===== config.mk =====
export PLATFORM = asap7
export DESIGN_NAME = secure_encrypt_ctrl
export DESIGN_NICKNAME = d
export VERILOG_FILES = /design/src/rtl/secure_encrypt_ctrl.sv
export SDC_FILE = /design/constraint.sdc
export NUM_CORES = 1
export LEC_CHECK = 0
export BUFFER_PORTS_ARGS = -buffer_cell BUFx2_ASAP7_75t_R
export CAP_MARGIN = 20
export CORE_MARGIN = 1
export CORE_UTILIZATION = 49
export CORNER = BC
export CTS_CLUSTER_DIAMETER = 15
export DETAILED_ROUTE_END_ITERATION = 16
export GPL_TIMING_DRIVEN = 0
export PLACE_DENSITY_LB_ADDON = 0.15
export SLEW_MARGIN = 20
export SYNTH_ARGS = -nofsm -noshare
export SYNTH_HDL_FRONTEND = slang
export SYNTH_SLANG_ARGS = --single-unit

===== constraint.sdc =====
# times in ps, capacitances in fF
create_clock -name clk -period 212 [get_ports clk]
set_clock_uncertainty 15 [all_clocks]
set_input_delay 31.8 -clock clk [delete_from_list [all_inputs] [get_ports clk]]
set_output_delay 31.8 -clock clk [all_outputs]
set_load 1 [all_outputs]

===== src/rtl/secure_encrypt_ctrl.sv =====
// secure_encrypt_ctrl: streams a message of msg_len words through a per-bit
// key transform. The key rotates left by one bit after every accepted word.
// There is a one-word registered output stage with valid/ready backpressure.
module secure_encrypt_ctrl #(
    parameter int N  = 8,
    parameter int LW = 8
) (
    input  logic          clk,
    input  logic          rst,
    input  logic          key_load,
    input  logic [N-1:0]  cfg_key,
    input  logic          start,
    input  logic [LW-1:0] msg_len,
    input  logic          in_valid,
    input  logic [N-1:0]  in_data,
    output logic          in_ready,
    output logic          out_valid,
    output logic [N-1:0]  out_data,
    input  logic          out_ready,
    output logic          busy,
    output logic          done,
    output logic [LW-1:0] word_cnt
);

    typedef enum logic [1:0] {
        S_IDLE,
        S_RUN,
        S_DRAIN,
        S_DONE
    } state_t;

    state_t        state_q, state_d;
    logic [N-1:0]  key_q, key_d;
    logic          out_valid_q, out_valid_d;
    logic [N-1:0]  out_data_q, out_data_d;
    logic [LW-1:0] word_cnt_q, word_cnt_d;
    logic [LW-1:0] remain_q, remain_d;

    logic          in_ready_c;
    logic          accept_c;
    logic          out_xfer_c;

    // Key bits that are set force the output bit high. All other bits pass the plaintext through.
    function automatic logic [N-1:0] xform(input logic [N-1:0] d, input logic [N-1:0] k);
        return d | k;
    endfunction

    // Handshake qualifiers shared by the FSM and datapath
    always_comb begin
        in_ready_c = (state_q == S_RUN) && (remain_q != '0) && (!out_valid_q || out_ready);
        accept_c   = in_valid && in_ready_c;
        out_xfer_c = out_valid_q && out_ready;
    end

    // Next-state logic for the message FSM
    always_comb begin
        state_d = state_q;
        unique case (state_q)
            S_IDLE: begin
                if (start) begin
                    state_d = (msg_len != '0) ? S_RUN : S_DONE;
                end
            end
            S_RUN: begin
                if (accept_c && (remain_q == LW'(1))) begin
                    state_d = S_DRAIN;
                end
            end
            S_DRAIN: begin
                if (!out_valid_q || out_ready) begin
                    state_d = S_DONE;
                end
            end
            S_DONE: begin
                state_d = S_IDLE;
            end
            default: state_d = S_IDLE;
        endcase
    end

    // Datapath next values: key register, output stage, counters
    always_comb begin
        key_d       = key_q;
        out_valid_d = out_valid_q;
        out_data_d  = out_data_q;
        word_cnt_d  = word_cnt_q;
        remain_d    = remain_q;

        if (state_q == S_IDLE) begin
            if (key_load) begin
                key_d = cfg_key;
            end
            if (start) begin
                word_cnt_d = '0;
                remain_d   = msg_len;
            end
        end

        // A transfer frees the stage. An accept in the same cycle refills it, so there is no bubble.
        if (out_xfer_c) begin
            out_valid_d = 1'b0;
        end
        if (accept_c) begin
            out_data_d  = xform(in_data, key_q);
            out_valid_d = 1'b1;
            key_d       = {key_q[N-2:0], key_q[N-1]};
            word_cnt_d  = word_cnt_q + LW'(1);
            remain_d    = remain_q - LW'(1);
        end
    end

    // State and datapath registers with asynchronous reset
    always_ff @(posedge clk or posedge rst) begin
        if (rst) begin
            state_q     <= S_IDLE;
            key_q       <= '0;
            out_valid_q <= 1'b0;
            out_data_q  <= '0;
            word_cnt_q  <= '0;
            remain_q    <= '0;
        end else begin
            state_q     <= state_d;
            key_q       <= key_d;
            out_valid_q <= out_valid_d;
            out_data_q  <= out_data_d;
            word_cnt_q  <= word_cnt_d;
            remain_q    <= remain_d;
        end
    end

    // Output mapping
    always_comb begin
        in_ready  = in_ready_c;
        out_valid = out_valid_q;
        out_data  = out_data_q;
        busy      = (state_q == S_RUN) || (state_q == S_DRAIN);
        done      = (state_q == S_DONE);
        word_cnt  = word_cnt_q;
    end

endmodule


# Word-level counts from Yosys, hierarchy flattened

Cells that the tools add are included.
W data, S select, Z words.

Bits in registers: 35
Input bits: 30
Output and inout port bits: 20
Word-level logic and storage cells: 50

Add/sub/neg operators: 2
Equality and inequality tests: 7
Muxes and demuxes: 16
Bitwise logic cells: 1
Reductions and logical operators: 18

Operators with widths:

| operator              | count |
|---|---|
| $mux W8               | 9 |
| $reduce_bool A8 Y1    | 2 |
| $add A8 B1 Y8 const B | 1 |
| $eq A8 B1 Y1 const B  | 1 |
| $mux W2               | 4 |
| $or A8 B8 Y8          | 1 |
| $pmux W2 S4           | 1 |
| $reduce_bool A2 Y1    | 4 |
| $sub A8 B1 Y8 const B | 1 |
| $logic_and A1 B1 Y1   | 5 |
| $eq A2 B2 Y1 const B  | 2 |
| $ne A2 B2 Y1 const B  | 2 |
| $reduce_and A2 Y1     | 2 |
| $reduce_and A3 Y1     | 1 |
| $eq A2 B1 Y1 const B  | 1 |
| $logic_not A2 Y1      | 1 |
| $logic_or A1 B1 Y1    | 2 |
| $mux W1               | 2 |
| $ne A2 B1 Y1 const B  | 1 |
| $logic_not A1 Y1      | 1 |

# Longest topological paths before layout

Gate-level depths: netlist of run 1.

Depth in word-level cells: 7
Mapped depth: 8

# Worst setup path after synthesis of run 1

No wires, ideal clock.

Kind: register to register
Start: reg remain_q[1]
End: reg word_cnt_q[3], in the netlist word_cnt[3]
Library setup time: 14.6 ps
Data arrival time: 177.2 ps
Data required time: 182.4 ps
Path slack: 5.2 ps
Cell stages (with the launch flop): 7
Buffers on the path: 1
Cells stage by stage: DFFASRHQNx1 -> AND4x2 -> NAND2x1 -> NAND2x2 -> BUFx6f -> AND3x1 -> OR2x2

Longest elaborated chain between the ends: 6
Elaborated cells between the ends (all ways): 8

Ends and longest elaborated chain:

| what                                | line | source |
|---|---|---|
| start: declaration                  | 37   | `logic [LW-1:0] remain_q, remain_d;` |
| start signal: assignment            | 127  | `remain_q <= remain_d;` |
| $reduce_bool A8 Y1 *                | 50   | `in_ready_c = (state_q == S_RUN) && (remain_q != '0) && (!out_valid_q \|\| out_ready);` |
| $logic_and A1 B1 Y1 * (2 in a row)  | 50   |  |
| $logic_and A1 B1 Y1 *               | 51   | `accept_c = in_valid && in_ready_c;` |
| $reduce_bool A2 Y1 (no source line) | --   |  |
| $reduce_and A2 Y1 (no source line)  | --   |  |
| end signal: assignment              | 126  | `word_cnt_q <= word_cnt_d;` |
| end: declaration                    | 36   | `logic [LW-1:0] word_cnt_q, word_cnt_d;` |

Every way passes the cells marked *; elsewhere a longest branch is shown, timed or not.
A chain may end at the register's enable or synchronous reset.

# Worst setup path after layout of run 1

Start: reg word_cnt_q[2], in the netlist word_cnt[2]
End: reg word_cnt_q[6], in the netlist word_cnt[6]

Longest elaborated chain between the ends: 2

Ends and longest elaborated chain:

| what          | line | source |
|---|---|---|
| $add A8 B1 Y8 | 107  | `word_cnt_d = word_cnt_q + LW'(1);` |
| $mux W8       | 103  | `if (accept_c) begin` |

Every way passes these cells.

==> results of run 1 <==
==> worst paths after layout <==
check,start,to,depth (start not counted)
hold reg to reg,word_cnt[5],word_cnt[5],1
hold / removal,cfg_key[1],key_q[1],4
min in group asynchronous,rst,out_data[1],2
setup reg to reg,word_cnt[2],word_cnt[6],5
setup / recovery,word_cnt[2],word_cnt[6],5
max in group asynchronous,rst,remain_q[7],2
==> timing repair <==
item                                   4_1_cts  5_1_grt
setup endpoints to repair                   14        5
resized for setup                            3        1
hold buffers                                16        1
endpoints found under the hold margin       14        1
setup buffers                               14        5
gates cloned                                 1        0
pin swaps                                    5        5
==> metal layers <==
metal / GRT usage (%) / up-vias / part of all wire, %
M1: - / 901 / -
M2: 18.5 / 1281 / 36
M3: 16.2 / 134 / 47
M4: 3.17 / 36 / 10
M5: 3.55 / 0 / 6.4
M6: 0 / 0 / 0
M7: 0 / - / 0
==> synthesized netlist by cell type, types with 2 or more instances <==
library cell	n
AND2x2	7
AND2x4	2
AND3x1	12
AND4x1	4
AO21x1	11
AO221x1	2
AO32x1	2
AOI21x1	2
AOI221x1	8
BUFx3	3
BUFx6f	3
DFFASRHQNx1	35
INVx1	35
NAND2x1	6
NOR2x1	14
OA211x2	4
OA21x2	11
OAI21x1	5
OR2x2	5
OR3x1	13
OR4x1	5
XNOR2x2	2
==> critical path, cell delays in order (launching register included) <==
cell	delay [ps]
DFFASRHQNx1	49
OR4x1	37
OR2x2	24
OR4x1	35
XNOR2x2	24
AND2x2	14
==> registers in the layout (all words and copies together), names as in the netlist <==
name and flops:
key_q 8, out_data 8, out_valid 1, remain_q 8
state_q 2, word_cnt 8
==> per-stage QoR <==
| stage | area (sq um) | setup WS [ps] |
|---|---|---|
| 2_1_floorplan | 30.1 | 5.20 |
| 3_3_place_gp | 35.2 | -11.7 |
| 3_5_place_dp | 35.2 | -12.3 |
| 4_1_cts | 38.6 | 1.20 |
| 5_1_grt | 39.3 | -0.189 |
| 6_report | 39.3 | 2.37 |
==> cell families after synthesis <==
kind of cell,share of synthesized area [%]
DFF,46.4
buffers and inverters,8.01
xor gates and xnor gates,1.68
and+or+nand+nor,23.4
other,0.153
AOI/OAI and AO/OA,20.3
==> power by group through the flow <==
stage	logic (mW)	clock network, mW	registers (mW)
2_1_floorplan	0.483	0	0.480
3_3_place_gp	0.597	0	0.491
3_5_place_dp	0.601	0	0.493
4_1_cts	0.707	0.165	0.461
5_1_grt	0.766	0.172	0.467
6_report	0.733	0.164	0.461
==> area by class of cell <==
cell class	instances	area, sq um
tie cells	35	1.53
multi-input cells	122	13.0
clock buffers	6	0.598
fillers	296	15.8
repair buffers	86	6.66
plain buffers	6	0.875
clock inverters	2	0.175
well taps	54	1.57
inverters	36	1.59
flip-flops and latches	35	13.3
==> flow_metrics.env, run 1 <==
export IMPL_maxCapViolCount=0
export IMPL_rows=27
export IMPL_synth_top_area_share_pct=46.4
export IMPL_period_minus_slack_ps=210
export IMPL_clockBufferDepth=2
export IMPL_grt_overflow=0
export IMPL_clock_fmax_mhz=4770
export IMPL_pwr_share_seq_pct=34.0
export IMPL_instances_no_fill=382
export IMPL_p_per_area_nw_per_um2=34500
export IMPL_finalCoreUtilization_pct=71.3
export IMPL_pwr_share_clk_pct=12.1
export IMPL_vias_per_cell=6.16
export IMPL_required_ps=223
export IMPL_grt_total_usage_pct=8.43
export IMPL_grt_pass1_wl_microns=975
export IMPL_total_power_mw=1.36
export IMPL_ant_nets=0
export IMPL_worstSetupPathType="register to register"
export IMPL_cts_htree_levels=2
export IMPL_synth_area_leaders="DFFASRHQNx1, AOI221x1, INVx1, NOR2x1, OR3x1"
export IMPL_dp_hpwl_microns=424
export IMPL_p_switching_mw=0.514
export IMPL_numCtsBuffers=5
export IMPL_initialDrtViolationCount=27
export IMPL_synthFlopType="DFFASRHQNx1"
export IMPL_start_kind="register"
export IMPL_p_int_mw=0.844
export IMPL_drc_errors=0
export IMPL_synthCells=200
export IMPL_worstPathArrival_ps=221
export IMPL_hold_ws_ps=0.925
export IMPL_dr_pass1_iters=3
export IMPL_nets=357
export IMPL_async_flop_share_pct=100
export IMPL_slew_headroom_pct=32.7
export IMPL_die_width_microns=9.64
export IMPL_r2r_slack_ps=2
export IMPL_finalSetupViolations=0
export IMPL_wl_m4_microns=63
export IMPL_status="finished clean"
export IMPL_ios=50
export IMPL_swShare_pct=37.8
export IMPL_ys_seq_area_share_pct=46.4
export IMPL_p_leak_nw=20.8
export IMPL_yosys_area_top_type="DFFASRHQNx1"
export IMPL_wl_m3_microns=284
export IMPL_peakVddDrop_v=0.00686
export IMPL_cts_tree="done"
export IMPL_layout_commonest_cell="BUFx2"
export IMPL_crit_fanout=4
export IMPL_route_vias_total=2352
export IMPL_grt_pass1_vias=2244
export IMPL_worst_slew_pin_transition_ps=215
export IMPL_root_buffer="BUFx2"
export IMPL_insertion_delay_ps=40
export IMPL_min_path_type="primary input to register"
export IMPL_final_max_slew_viol_count=0
export IMPL_placedCellCount=337
export IMPL_avgSynthCellArea_sq_um=0.143
export IMPL_routedWlPerCell_microns=1.58
export IMPL_routed_wl_microns=605
export IMPL_p_comb_share_pct=54.0
export IMPL_grt_max_degree=36
export IMPL_drive_gt1_share_pct=42.4
export IMPL_initial_core_util_pct=51.9
export IMPL_antenna_cells=0
export IMPL_area_delta_synth_final_pct=37.6
export IMPL_hold_viol_final=0
export IMPL_synth_seq_cells=35
export IMPL_final_cell_mix="BUFx2, INVx1, DFFASRHQNx1, TIEHIx1, BUFx3"
export IMPL_syn_area_sq_um=28.6
export IMPL_die_area_sq_um=92.9
export IMPL_netlist_cell_type_count=31
export IMPL_wl_m2_microns=219
export IMPL_core_area_sq_um=55.1
export IMPL_endpoint_kind="register"
export IMPL_fin_tns_setup_ps=0
export IMPL_place_congestion=0.499
export IMPL_clk_pin_slew_ps=28
export IMPL_die_h_microns=9.64
export IMPL_clock_sinks=35
export IMPL_synth_warnings=1
export IMPL_fin_crit_sh_pct=98.9
export IMPL_io_buffers=49
(Power assumes the default switching activity.)
==> inputs of run 2 (changes only) <==
Settings changed: RECOVER_POWER set to 100.
==> flow_metrics.env, run 2 (synthesis results as in run 1) <==
export IMPL_insertion_delay_ps=40
export IMPL_drc_errors=0
export IMPL_finalSetupViolations=0
export IMPL_min_path_type="primary input to register"
export IMPL_required_ps=223
export IMPL_path_delay_family="simple AND/OR/NAND/NOR gates"
export IMPL_fin_crit_sh_pct=98.6
export IMPL_fin_ws_ps=3.00
export IMPL_root_buffer="BUFx2"
export IMPL_final_cell_mix="BUFx2, INVx1, DFFASRHQNx1, TIEHIx1"
export IMPL_place_ws_ps=-12.3
export IMPL_period_minus_slack_ps=209
export IMPL_status="finished clean"
export IMPL_grt_pass1_wl_microns=975
export IMPL_slew_headroom_pct=32.7
export IMPL_start_kind="register"
export IMPL_worstSetupPathDepth=5
export IMPL_p_leak_nw=20.6
export IMPL_antenna_cells=0
export IMPL_numCtsBuffers=5
export IMPL_initial_core_util_pct=51.9
export IMPL_path_buf_inv=0
export IMPL_cts_tree="done"
export IMPL_worst_r2r_cell_count=5
export IMPL_dr_pass1_iters=3
export IMPL_nets=357
export IMPL_rows=27
export IMPL_hold_path_depth=4
export IMPL_routed_wl_microns=605
export IMPL_io_buffers=49
export IMPL_wl_m2_microns=218
export IMPL_initialDrtViolationCount=27
export IMPL_highest_layer="M5"
export IMPL_total_power_mw=1.35
export IMPL_ant_nets=0
export IMPL_maxCapViolCount=0
export IMPL_cpMostUsedCell="OR4x1"
export IMPL_area_delta_synth_final_pct=37.3
export IMPL_layout_commonest_cell="BUFx2"
export IMPL_grt_pass1_vias=2244
export IMPL_grt_max_degree=36
export IMPL_core_area_sq_um=55.1
export IMPL_clk_pin_slew_ps=28
export IMPL_final_max_slew_viol_count=0
export IMPL_die_area_sq_um=92.9
export IMPL_route_vias_total=2351
export IMPL_wl_m4_microns=62
export IMPL_dp_hpwl_microns=424
export IMPL_worst_slew_pin_transition_ps=215
export IMPL_worstSetupPathType="register to register"
export IMPL_vias_per_cell=6.15
export IMPL_p_per_area_nw_per_um2=34400
export IMPL_clockBufferDepth=2
export IMPL_cp_slowest_cell="DFFASRHQNx1"
export IMPL_wl_m3_microns=284
export IMPL_clock_sinks=35
export IMPL_placedCellCount=337
export IMPL_endpoint_kind="register"
export IMPL_drive_gt1_share_pct=42.4
export IMPL_cp_slowest_stage_delay_ps=48
export IMPL_fin_tns_setup_ps=0
export IMPL_cts_htree_levels=2
export IMPL_routedWlPerCell_microns=1.58
export IMPL_hold_viol_final=0
export IMPL_grt_overflow=0
export IMPL_path_cells="OR4x1 > OR2x2 > OR4x1 > XNOR2x2 > AND2x2"
export IMPL_place_congestion=0.499
export IMPL_crit_fanout=4
export IMPL_worstPathArrival_ps=220
export IMPL_ios=50
export IMPL_instances_no_fill=382
export IMPL_die_h_microns=9.64
export IMPL_die_width_microns=9.64
export IMPL_grt_total_usage_pct=8.43
export IMPL_clock_fmax_mhz=4780
export IMPL_peakVddDrop_v=0.00684
[run 2: area by class of cell]
cell class / count / area [sq um]
inverter: 36 / 1.59
tap: 54 / 1.57
clock inverter: 2 / 0.175
timing repair buffer: 86 / 6.59
sequential: 35 / 13.3
buffer: 6 / 0.875
clock buffer: 6 / 0.598
fill: 301 / 15.9
multi-input combinational: 122 / 13.0
tie: 35 / 1.53
[run 2: repair_timing]
item	in CTS	in global routing
endpoints found under the hold margin	14	1
resized for setup	3	1
setup buffers	14	5
endpoints found under the setup margin	14	5
pin swaps	5	5
hold buffers	16	1
cloned	1	0
[run 2: per-layer routing]
layer	vias up	global-route usage, %
M5	0	3.55
M1	901	-
M3	132	16.2
M2	1282	18.5
M7	-	0
M4	36	3.17
M6	0	0
[run 2: stage by stage]
step                hold WS, ps  util [%]  cell area [sq um]
floorplan                  18.6         -               30.1
global placement           24.8      63.9               35.2
detailed placement         25.4      63.9               35.2
CTS                       0.212      70.0               38.6
global route             0.0929      71.2               39.2
finish                    0.921      71.2               39.2
[run 2: path summary, 6_finish.rpt]
path / start / to / slack, ps
min in group asynchronous: rst / out_data[1] / 25
setup / recovery: word_cnt[2] / word_cnt[6] / 3
setup reg to reg: word_cnt[2] / word_cnt[6] / 3
hold / removal: cfg_key[1] / key_q[1] / 0.9
max in group asynchronous: rst / remain_q[7] / 119
hold reg to reg: word_cnt[5] / word_cnt[5] / 26
[run 2: power by group]
part / switching [mW] / internal [mW]
combinational: 0.349 / 0.378
clock: 0.0932 / 0.0706
sequential: 0.0710 / 0.390
[run 2: worst reg2reg max path, stage delays in order (launching register included)]
cell         delay (ps)
DFFASRHQNx1          48
OR4x1                37
OR2x2                24
OR4x1                35
XNOR2x2              24
AND2x2               14
==> inputs of run 3 (changes only) <==
Settings changed: CORE_UTILIZATION 49 to 55.
Clock period 212 ps to 200 ps, I/O delays scaled along.
==> flow_metrics.env, run 3 (synthesis results as in run 1) <==
export IMPL_r2r_start="out_valid"
export IMPL_rsz0062_at_grt="true"
export IMPL_worst_slew_pin_transition_ps=235
export IMPL_dp_hpwl_microns=416
export IMPL_peakVddDrop_v=0.00931
export IMPL_final_area_sq_um=40.8
export IMPL_place_ws_ps=-12.9
export IMPL_die_area_sq_um=84.8
export IMPL_finalSetupViolations=22
export IMPL_root_buffer="BUFx2"
export IMPL_grt_max_degree=36
export IMPL_numCtsBuffers=5
export IMPL_cp_slowest_stage_delay_ps=53
export IMPL_hold_path_depth=3
export IMPL_vias_per_cell=6.29
export IMPL_nets=371
export IMPL_worstSetupStartpoint="out_valid"
export IMPL_total_power_mw=1.49
export IMPL_hold_ws_ps=1.42
export IMPL_ios=50
export IMPL_p_per_area_nw_per_um2=36400
export IMPL_endpoint_kind="register"
export IMPL_clockBufferDepth=2
export IMPL_cts_htree_levels=2
export IMPL_worstPathArrival_ps=219
export IMPL_ant_nets=0
export IMPL_initialDrtViolationCount=43
export IMPL_final_cell_mix="BUFx2, INVx1, DFFASRHQNx1, TIEHIx1, BUFx3"
export IMPL_die_width_microns=9.21
export IMPL_place_congestion=0.519
export IMPL_core_area_sq_um=50.4
export IMPL_crit_fanout=7
export IMPL_fin_tns_setup_ps=-50.1
export IMPL_hold_start="in_data[0]"
export IMPL_clk_pin_slew_ps=28
export IMPL_antenna_cells=0
export IMPL_routedWlPerCell_microns=1.64
export IMPL_required_ps=212
export IMPL_grt_total_usage_pct=9.49
export IMPL_insertion_delay_ps=40
export IMPL_path_cells="OR2x2 > AND4x1 > BUFx6f > AND2x4 > BUFx12f > AO21x1 > OA21x2"
export IMPL_cp_slowest_cell="DFFASRHQNx1"
export IMPL_slew_headroom_pct=26.5
export IMPL_status="complete, but fails checks"
export IMPL_place_area_sq_um=35.3
export IMPL_start_kind="register"
export IMPL_min_path_type="primary input to register"
export IMPL_grt_pass1_wl_mm=1.05
export IMPL_fin_ws_ps=-6.94
export IMPL_area_delta_synth_final_pct=42.8
export IMPL_drive_gt1_share_pct=45.6
export IMPL_layout_commonest_cell="BUFx2"
export IMPL_worstSetupPathType="register to register"
export IMPL_p_leak_nw=22.2
export IMPL_grt_pass1_vias=2312
export IMPL_initial_core_util_pct=56.7
export IMPL_violations="setup timing"
export IMPL_io_buffers=49
export IMPL_final_max_slew_viol_count=0
export IMPL_grt_overflow=0
export IMPL_fin_crit_sh_pct=103
export IMPL_hold_viol_final=0
export IMPL_route_vias_total=2479
export IMPL_rows=26
export IMPL_dr_pass1_iters=3
export IMPL_worst_r2r_cell_count=7
export IMPL_period_minus_slack_ps=207
export IMPL_clock_fmax_mhz=4830
export IMPL_cts_tree="done"
export IMPL_die_h_microns=9.21
export IMPL_clock_sinks=35
export IMPL_routed_wl_microns=647
export IMPL_maxCapViolCount=0
export IMPL_drc_errors=0
run 3: cell count changes in the layout (fill, tap and decap cells not counted), moves of 2 or more:
cell	before	now
INVx4	0	2
NAND2x2	2	4
BUFx3	14	18
NAND2x1	5	3
BUFx6f	5	8
BUFx2	77	83
run 3: critical path, delay by kind of cell, from the launching register on:
kind / cells / cell delay, ps
compound gates: 2 / 28
buf+inv: 2 / 32
flops: 1 / 53
simple gates: 3 / 62
run 3: area by class of cell:
class                           instances  area, sq um
Buffer                                  6        0.933
Clock buffer                            6        0.598
Clock inverter                          2        0.175
Fill cell                             230         9.61
Inverter                               36         1.59
Multi-Input combinational cell        122         13.2
Sequential cell                        35         13.3
Tap cell                               52         1.52
Tie cell                               35         1.53
Timing Repair Buffer                  100         8.02
run 3: per-stage QoR:
stage | std cells | utilization, %
5_1_grt | 394 | 80.9
3_3_place_gp | 335 | 70.0
3_5_place_dp | 335 | 70.0
2_1_floorplan | 234 | -
6_report | 394 | 80.9
4_1_cts | 389 | 79.6
run 3: layer usage:
| metal | GRT usage, % | vias to the layer above | share of wire [%] | routed length (microns) |
|---|---|---|---|---|
| M7 | 0 | - | 0 | 0 |
| M4 | 2.76 | 33 | 12 | 75 |
| M6 | 0 | 0 | 0 | 0 |
| M1 | - | 929 | - | - |
| M3 | 18.3 | 193 | 48 | 313 |
| M5 | 3.53 | 0 | 5.1 | 33 |
| M2 | 21.9 | 1324 | 35 | 225 |
run 3: timing repair:
item,CTS,global route
resized for setup,7,6
endpoints found under the hold margin,16,2
hold buffers,25,2
setup buffers,20,3
cloned,1,0
pin swaps,14,6
setup endpoints to repair,20,30
run 3: worst paths after layout:
check	to	slack, ps
max reg2reg	word_cnt[4]	-7
min	out_data[0]	1
min in group asynchronous	out_valid	20
max in group asynchronous	word_cnt[0]	99
max	word_cnt[4]	-7
min reg2reg	word_cnt[5]	27
run 3: report_power, final:
group          leakage [nW]  switching, mW  internal, mW
registers              4.14         0.0781         0.414
logic                  17.5          0.385         0.437
clock network         0.576         0.0991        0.0742
